## src/rtl/costas_err_filter.sv

```systemverilog
`default_nettype none
// -----------------------------------------------------------------------------
// costas_err_filter : BPSK Costas mixer, I/Q integrate-and-dump, decision-
// directed phase error and PI loop filter feeding the NCO.      Rev 1.0
// -----------------------------------------------------------------------------
module costas_err_filter #(
  parameter int SPS      = 16,
  parameter int ACC_W    = 24,
  parameter int KP_SHIFT = 4,
  parameter int KI_SHIFT = 0
) (
  input  logic                    clk,
  input  logic                    reset,
  input  logic                    flagin,
  input  logic signed [15:0]      sample,
  input  logic signed [15:0]      sinvalue,
  input  logic signed [15:0]      cosvalue,
  input  logic                    symbol_sync,
  output logic signed [31:0]      diff,
  output logic                    flagout,
  output logic                    bit_out,
  output logic signed [ACC_W-1:0] err_out
);

  localparam int c_cnt_w = (SPS > 1) ? $clog2(SPS) : 1;
  localparam logic [c_cnt_w-1:0] c_cnt_last = c_cnt_w'(SPS - 1);
  localparam logic [c_cnt_w-1:0] c_cnt_one  = c_cnt_w'(1);
  localparam logic signed [ACC_W-1:0] c_acc_min = {1'b1, {(ACC_W-1){1'b0}}};
  localparam logic signed [ACC_W-1:0] c_acc_max = {1'b0, {(ACC_W-1){1'b1}}};

  typedef enum logic [1:0] {
    ST_ACC  = 2'd0,
    ST_ERR  = 2'd1,
    ST_FILT = 2'd2
  } state_t;

  state_t                  r_state, w_state_nxt;
  logic [c_cnt_w-1:0]      r_cnt;
  logic signed [ACC_W-1:0] r_acc_i, r_acc_q, r_hold_i, r_hold_q, r_err;
  logic signed [31:0]      r_integ, r_diff;
  logic                    r_flagout, r_bit;

  logic signed [16:0]      w_pi, w_pq;
  logic signed [ACC_W-1:0] w_pi_ext, w_pq_ext, w_sum_i, w_sum_q, w_neg_q, w_err;
  logic signed [33:0]      w_err_ext, w_kp, w_ki, w_integ_sum, w_diff_sum;
  logic signed [31:0]      w_integ_new, w_diff_new;
  logic                    w_dump;

  function automatic logic signed [31:0] sat32(input logic signed [33:0] x);
    if (x[33:31] == 3'b000 || x[33:31] == 3'b111) sat32 = x[31:0];
    else if (x[33])                               sat32 = 32'sh8000_0000;
    else                                          sat32 = 32'sh7FFF_FFFF;
  endfunction

  // Q1.15 x Q1.15 back to Q1.15; 17 bits hold the +1.0 of (-1)*(-1)
  assign w_pi     = 17'((32'(sample) * 32'(cosvalue)) >>> 15);
  assign w_pq     = -17'((32'(sample) * 32'(sinvalue)) >>> 15);
  assign w_pi_ext = {{(ACC_W-17){w_pi[16]}}, w_pi};
  assign w_pq_ext = {{(ACC_W-17){w_pq[16]}}, w_pq};
  assign w_sum_i  = r_acc_i + w_pi_ext;
  assign w_sum_q  = r_acc_q + w_pq_ext;
  assign w_dump   = flagin && !symbol_sync && (r_cnt == c_cnt_last);

  always_ff @(negedge clk or posedge reset) begin
    if (reset) begin
      r_acc_i  <= '0;
      r_acc_q  <= '0;
      r_hold_i <= '0;
      r_hold_q <= '0;
      r_cnt    <= '0;
    end else if (symbol_sync) begin
      r_acc_i <= flagin ? w_pi_ext : '0;
      r_acc_q <= flagin ? w_pq_ext : '0;
      r_cnt   <= flagin ? c_cnt_one : '0;
    end else if (flagin) begin
      if (w_dump) begin
        r_hold_i <= w_sum_i;
        r_hold_q <= w_sum_q;
        r_acc_i  <= '0;
        r_acc_q  <= '0;
        r_cnt    <= '0;
      end else begin
        r_acc_i <= w_sum_i;
        r_acc_q <= w_sum_q;
        r_cnt   <= r_cnt + c_cnt_one;
      end
    end
  end

  always_comb begin
    w_state_nxt = r_state;
    case (r_state)
      ST_ACC:  if (w_dump) w_state_nxt = ST_ERR;
      ST_ERR:  w_state_nxt = ST_FILT;
      ST_FILT: w_state_nxt = w_dump ? ST_ERR : ST_ACC;
      default: w_state_nxt = ST_ACC;
    endcase
  end

  always_ff @(negedge clk or posedge reset) begin
    if (reset) r_state <= ST_ACC;
    else       r_state <= w_state_nxt;
  end

  // Decision-directed error: rotate Q by the sign of the I decision
  assign w_neg_q = (r_hold_q == c_acc_min) ? c_acc_max : -r_hold_q;
  assign w_err   = r_hold_i[ACC_W-1] ? w_neg_q : r_hold_q;

  assign w_err_ext   = {{(34-ACC_W){r_err[ACC_W-1]}}, r_err};
  assign w_kp        = w_err_ext <<< KP_SHIFT;
  assign w_ki        = w_err_ext <<< KI_SHIFT;
  assign w_integ_sum = {{2{r_integ[31]}}, r_integ} + w_ki;
  assign w_integ_new = sat32(w_integ_sum);
  assign w_diff_sum  = w_kp + {{2{w_integ_new[31]}}, w_integ_new};
  assign w_diff_new  = sat32(w_diff_sum);

  always_ff @(negedge clk or posedge reset) begin
    if (reset) begin
      r_err     <= '0;
      r_bit     <= 1'b0;
      r_integ   <= '0;
      r_diff    <= '0;
      r_flagout <= 1'b0;
    end else begin
      r_flagout <= 1'b0;
      case (r_state)
        ST_ERR: begin
          r_err <= w_err;
          r_bit <= ~r_hold_i[ACC_W-1];
        end
        ST_FILT: begin
          r_integ   <= w_integ_new;
          r_diff    <= w_diff_new;
          r_flagout <= 1'b1;
        end
        default: ;
      endcase
    end
  end

  assign diff    = r_diff;
  assign flagout = r_flagout;
  assign bit_out = r_bit;
  assign err_out = r_err;

endmodule
`default_nettype wire
```

## config.mk

```make
export PLATFORM = asap7
export DESIGN_NAME = costas_err_filter
export DESIGN_NICKNAME = d
export VERILOG_FILES = /design/src/rtl/costas_err_filter.sv
export SDC_FILE = /design/constraint.sdc
export NUM_CORES = 2
export LEC_CHECK = 0
export BUFFER_PORTS_ARGS = -buffer_cell BUFx2_ASAP7_75t_R
export CORE_AREA = 1 1 31.6 31.8
export CORNER = BC
export CTS_CLUSTER_DIAMETER = 50
export DETAILED_ROUTE_END_ITERATION = 10
export DIE_AREA = 0 0 32.6 32.8
export GPL_ROUTABILITY_DRIVEN = 0
export PLACE_DENSITY = 0.76
export SLEW_MARGIN = 20
export SYNTH_ARGS = -nofsm -noshare
export SYNTH_HDL_FRONTEND = slang
export SYNTH_SLANG_ARGS = --single-unit
```

## constraint.sdc

```tcl
# times in ps, capacitances in fF
create_clock -name clk -period 864 [get_ports clk]
set_input_delay 43.2 -clock clk [delete_from_list [all_inputs] [get_ports clk]]
set_output_delay 43.2 -clock clk [all_outputs]
set_load 2 [all_outputs]
```

## asap7_excerpts/config.mk

```make
# Some lines of asap7/config.mk
# A value set with ?= is a default, which the design's own settings replace.
export DONT_USE_CELLS          = *x1p*_ASAP7* *xp*_ASAP7*
export DONT_USE_CELLS          += SDF* ICG*
export IO_PLACER_H             ?= M4
export IO_PLACER_V             ?= M5
export PLACE_DENSITY ?= 0.60
export MIN_ROUTING_LAYER       ?= M2
export MIN_CLK_ROUTING_LAYER   ?= M4
export MAX_ROUTING_LAYER       ?= M7
```

## asap7_excerpts/tech.lef

```lef
# Some lines of asap7/lef/asap7_tech_1x_201209.lef
LAYER M2
  TYPE ROUTING ;
  DIRECTION HORIZONTAL ;
  WIDTH 0.018 ;
  PITCH 0.045 0.036 ;
END M2
LAYER M3
  TYPE ROUTING ;
  DIRECTION VERTICAL ;
  PITCH 0.036 ;
  WIDTH 0.018 ;
END M3
LAYER M4
  TYPE ROUTING ;
  DIRECTION HORIZONTAL ;
  PITCH 0.048 ;
  WIDTH 0.024 ;
END M4
LAYER M5
  TYPE ROUTING ;
  DIRECTION VERTICAL ;
  PITCH 0.048 ;
  WIDTH 0.024 ;
END M5
LAYER M6
  TYPE ROUTING ;
  DIRECTION HORIZONTAL ;
  PITCH 0.064 ;
  WIDTH 0.032 ;
END M6
LAYER M7
  TYPE ROUTING ;
  DIRECTION VERTICAL ;
  PITCH 0.064 ;
  WIDTH 0.032 ;
  TYPE ROUTING ;
  DIRECTION VERTICAL ;
END M7
# Some lines of asap7/lef/asap7sc7p5t_28_R_1x_220121a.lef
SITE asap7sc7p5t
  CLASS CORE ;
  SIZE 0.054 BY 0.270 ;
END asap7sc7p5t
```

## asap7_excerpts/setRC.tcl

```tcl
# Some lines of asap7/setRC.tcl
# Resistance in kohm and capacitance in fF, per um of wire. Final timing uses extracted values instead.
set_layer_rc -layer M2 -resistance 4.62311E-02 -capacitance 1.84542E-01
set_layer_rc -layer M3 -resistance 3.63251E-02 -capacitance 1.53955E-01
set_layer_rc -layer M4 -resistance 2.03083E-02 -capacitance 1.89434E-01
set_layer_rc -layer M5 -resistance 1.93005E-02 -capacitance 1.71593E-01
set_layer_rc -layer M6 -resistance 1.18619E-02 -capacitance 1.76146E-01
set_layer_rc -layer M7 -resistance 1.25311E-02 -capacitance 1.47030E-01
set_wire_rc -signal -resistance 3.23151E-02 -capacitance 1.73323E-01
set_wire_rc -clock -resistance 5.13971E-02 -capacitance 1.44549E-01
```

## asap7_excerpts/cells.lib

```liberty
/* Excerpt of the cell library that the flow read, with its values unchanged. Cells: for some kinds
   of gate, the type with the most instances after synthesis. The tables are samples, cut to their
   first index points. All files have the units and conditions of the first. Other cells, attributes
   and tables are omitted. */
/* asap7/lib/NLDM/asap7sc7p5t_INVBUF_RVT_FF_nldm_220122.lib.gz */
library (asap7sc7p5t_INVBUF_RVT_FF_nldm_211120) {
  delay_model : table_lookup;
  capacitive_load_unit (1,ff);
  leakage_power_unit : "1pW";
  time_unit : "1ps";
  voltage_unit : "1V";
  input_threshold_pct_fall : 50;
  input_threshold_pct_rise : 50;
  nom_temperature : 0;
  nom_voltage : 0.77;
  output_threshold_pct_fall : 50;
  output_threshold_pct_rise : 50;
  slew_lower_threshold_pct_fall : 10;
  slew_lower_threshold_pct_rise : 10;
  slew_upper_threshold_pct_fall : 90;
  slew_upper_threshold_pct_rise : 90;
  operating_conditions (PVT_0P77V_0C) {
    process : 1;
    temperature : 0;
    voltage : 0.77;
  }
  cell (INVx1_ASAP7_75t_R) {
    area : 0.04374;
    leakage_power () {
      value : 32.6162;
    }
    pin (Y) {
      direction : output;
      function : "!A";
      max_capacitance : 46.08;
    }
    pin (A) {
      direction : input;
      capacitance : 0.683716;
    }
  }
}
/* asap7/lib/NLDM/asap7sc7p5t_SIMPLE_RVT_FF_nldm_211120.lib.gz */
library (asap7sc7p5t_SIMPLE_RVT_FF_nldm_250407) {
  power_lut_template (power_template_7x7) {
    variable_1 : input_transition_time;
    variable_2 : total_output_net_capacitance;
  }
  cell (AND2x2_ASAP7_75t_R) {
    area : 0.08748;
    cell_leakage_power : 91.3895;
    leakage_power () {
      value : 91.3895;
    }
    pin (Y) {
      direction : output;
      function : "(A * B)";
      max_capacitance : 92.16;
      internal_power () {
        related_pin : "B";
        rise_power (power_template_7x7) {
          index_1 ("5, 10, 20");
          index_2 ("1.44, 2.88, 5.76");
          values ( \
            "0.577474, 0.596758, 0.615319", \
            "0.568742, 0.585598, 0.606037", \
            "0.557753, 0.568179, 0.590072" \
          );
        }
      }
    }
    pin (A) {
      direction : input;
      capacitance : 0.565527;
    }
    pin (B) {
      direction : input;
      capacitance : 0.577011;
    }
  }
  cell (FAx1_ASAP7_75t_R) {
    area : 0.20412;
    cell_leakage_power : 145.43;
    leakage_power () {
      value : 145.43;
    }
    pin (CON) {
      direction : output;
      function : "(!A * !B) + (!A * !CI) + (!B * !CI)";
      max_capacitance : 46.08;
      internal_power () {
        related_pin : "CI";
        rise_power (power_template_7x7) {
          index_1 ("5, 10, 20");
          index_2 ("0.72, 1.44");
          values ( \
            "0.563796, 0.567679", \
            "0.555499, 0.561588", \
            "0.542444, 0.551325" \
          );
        }
      }
    }
    pin (SN) {
      direction : output;
      function : "(A * B * !CI) + (A * !B * CI) + (!A * B * CI) + (!A * !B * !CI)";
      max_capacitance : 46.08;
    }
    pin (A) {
      direction : input;
      capacitance : 2.04328;
    }
    pin (B) {
      direction : input;
      capacitance : 2.24198;
    }
    pin (CI) {
      direction : input;
      capacitance : 1.65129;
    }
  }
}
```

Cells and area after synthesis, for the excerpt's cell types
Instances and area
  INVx1: number 924, area of all instances 40.416 um2
  AND2x2: number 555, area of all instances 48.551 um2
  FAx1: number 459, area of all instances 93.691 um2
  other types (49): number 2441, area of all instances 326.986 um2
  all cells: number 4379, area of all instances 509.644 um2

==> metrics.cfg <==
[logic_synthesis]
synth-seq-area-share_pct = 12.6
syn_inst = 4379
synth-warning-count = 1
avgSynthCellArea_sq_um = 0.116
synth-async-reset-ratio_pct = 100
synth_cell_types = 52
ys_seq_elements = 169
ys.flop_type = DFFASRHQNx1
netlist_area_sq_um = 510

[routing]
final_antenna_net_count = 0
dr.pass1.iters = 7
drc = 0
wirelength_microns = 10900
viasPerCell = 6.92
vias = 39600
drtIter0Drc = 930
drt-wirelength-per-cell_microns = 1.91

[worst_setup_path]
critPathSlowestCell = FAx1
reg2reg_slack_ps = 2
cp_max_fo = 7
critical_path_class = primary input to flop
end_kind = flop
cp_data_required_time_ps = 478
critPathLaunchType = primary input
cp_common_cell = FAx1
slowest_delay_ps = 57
crit_arrival_ps = 851

[timing]
max_slew.worst_pin.slew_ps = 169
setup_viol = 73
finalWorstSetupSlack_ps = -372
report.final.slew_viol_count = 0
rsz0062_at_grt = yes
holdWs_ps = 39.7
slew-limit-headroom_pct = 47.2
hold_viol = 0
fin_skew_ps = 10.2

[die]
die_h_microns = 32.8
initial_core_util_pct = 54.7
io_pins = 110
rows = 113
core_area_sq_um = 933
die_x_microns = 32.6
die_area_sq_mm = 0.00107

[global_routing]
track_usage_pct = 12.2
grt_pass1_wl_microns = 17600
grt_overflow = 0
grt_max_degree = 73
grt_pass1_vias = 38000

[run_status]
violations = negative setup slack
outcome = finished, violations left

[cts]
cts_sinks = 169
cts_tree = done
clk_pin_slew_worst_paths_ps = 7
clockBufferDepth = 2
clkLatencyLatePin_ps = 71
htree_levels = 4
cts_inserted_buffers = 17
root_buffer = BUFx8

[min_path]
hold_class = flop to flop

[layout]
ff_latch_area_sq_um = 64.1
nNetsFinal = 5940
multi_input_area_sq_um = 392
fillers = 4404
drive_gt1_share_pct = 45.9
diodes = 0
syn_to_final_growth_pct = 20.9
fin_area_sq_um = 616
layout.cells.non_filler = 5725

[placed_design]
place_area_sq_um = 584
port_buffers = 109
place_inst = 5439
dp_hpwl_microns = 8910

[flow_run]
cap_violations = 0

cell usage in the layout, fill, tap and decap left out, types with 11 or more instances in the layout:
cell type / count
AOI22x1: 25
OR2x2: 97
AND3x1: 120
AND2x2: 511
DFFASRHQNx1: 169
OR4x1: 39
OR5x1: 15
AO22x1: 24
OA211x2: 51
OA21x2: 144
AO21x1: 148
OR3x1: 83
OA31x2: 22
BUFx3: 734
BUFx2: 94
AO32x1: 25
NOR2x1: 114
AOI21x1: 68
OAI22x1: 15
OAI21x1: 47
XNOR2x2: 300
INVx1: 1087
BUFx12f: 16
AND2x4: 46
TIEHIx1: 169
NOR3x1: 16
AO211x2: 11
MAJx2: 121
AND4x1: 41
AO221x1: 56
BUFx6f: 73
AO31x2: 13
NAND2x1: 197
FAx1: 459
XOR2x2: 153
BUFx16f: 16
metrics by stage:
step	util, %	setup TNS, ps	setup WS [ps]
detailed placement	62.6	-26372	-440
finish	66.1	-21396	-372
floorplan	-	-24547	-448
global placement	62.6	-25695	-431
global route	66.1	-23033	-392
CTS	65.1	-20147	-350
critical path, delay by kind of cell:
family                   cells  cell delay (ps)
AO/OA/AOI/OAI               11              237
XOR/XNOR                     2               36
adder cells (fa/ha/maj)      8              301
buffers and inverters        7               95
AND/OR/NAND/NOR              5              130
routing by layer:
| metal | vias up | GRT usage (%) | wire (microns) |
|---|---|---|---|
| M7 | - | 0.484 | 17 |
| M6 | 2 | 0.172 | 11 |
| M5 | 4 | 1.82 | 203 |
| M4 | 188 | 1.90 | 1080 |
| M3 | 2399 | 28.0 | 6170 |
| M2 | 22300 | 26.3 | 3430 |
| M1 | 14700 | - | - |
registers in the layout, summed over array words and instances (netlist names):
| name | flops |
|---|---|
| diff | 32 |
| flagout | 1 |
| r_hold_q | 24 |
| err_out | 24 |
| r_integ | 32 |
| r_hold_i | 1 |
| r_acc_i | 24 |
| r_state | 2 |
| r_cnt | 4 |
| r_acc_q | 24 |
| bit_out | 1 |
final timing paths:
check / from / endpoint / depth (start not counted)
worst min register to register: diff[31]$_DFFE_NP0P_ / diff[31]$_DFFE_NP0P_ / 1
worst max-delay path: sinvalue[3] / r_hold_q[20]$_DFFE_NP0P_ / 33
worst min-delay path: diff[31]$_DFFE_NP0P_ / diff[31]$_DFFE_NP0P_ / 1
worst max register to register: r_integ[14]$_DFFE_NP0P_ / diff[11]$_DFFE_NP0P_ / 37
max in group asynchronous: reset / r_integ[27]$_DFFE_NP0P_ / 3
min in group asynchronous: reset / r_integ[3]$_DFFE_NP0P_ / 2
cell families after synthesis:
logic type	Yosys count	synth area share, %
other	1	0.00858
XOR/XNOR	459	14.5
flip-flops	169	12.6
AND/OR/NAND/NOR	1310	23.3
AO/OA/AOI/OAI	700	16.8
adder cells (fa/ha/maj)	580	21.5
buffers and inverters	1160	11.4
layout make-up:
cell class,count,area share [%]
clock buffers,22,1.15
clock inverters,179,1.57
inverters,924,6.58
multi-input cells,3052,63.6
flip-flops and latches,169,10.4
well taps,283,1.34
tie cells,169,1.20
repair buffers,927,14.1
synthesized netlist by cell type (83+ instances only):
| library cell | instances | area share, % |
|---|---|---|
| AND2x2 | 555 | 9.5 |
| AND3x1 | 121 | 2.1 |
| AO21x1 | 152 | 2.6 |
| BUFx2 | 229 | 3.3 |
| DFFASRHQNx1 | 169 | 13 |
| FAx1 | 459 | 18 |
| INVx1 | 924 | 7.9 |
| MAJx2 | 121 | 3.1 |
| NAND2x1 | 207 | 3.6 |
| NOR2x1 | 116 | 2.0 |
| OA21x2 | 144 | 2.9 |
| OR2x2 | 97 | 1.7 |
| OR3x1 | 83 | 1.4 |
| XNOR2x2 | 300 | 9.4 |
| XOR2x2 | 153 | 4.8 |
repair_timing:
item	in CTS	in global routing
setup endpoints to repair	94	104
endpoints found under the hold margin	0	0
setup buffers	30	54
pin swaps	130	170
hold buffers	0	0
cloned	1	9
gates resized for setup	92	85
Power is not shown: default switching activity piles up to over one toggle a cycle in this logic, so the estimate is an artifact.
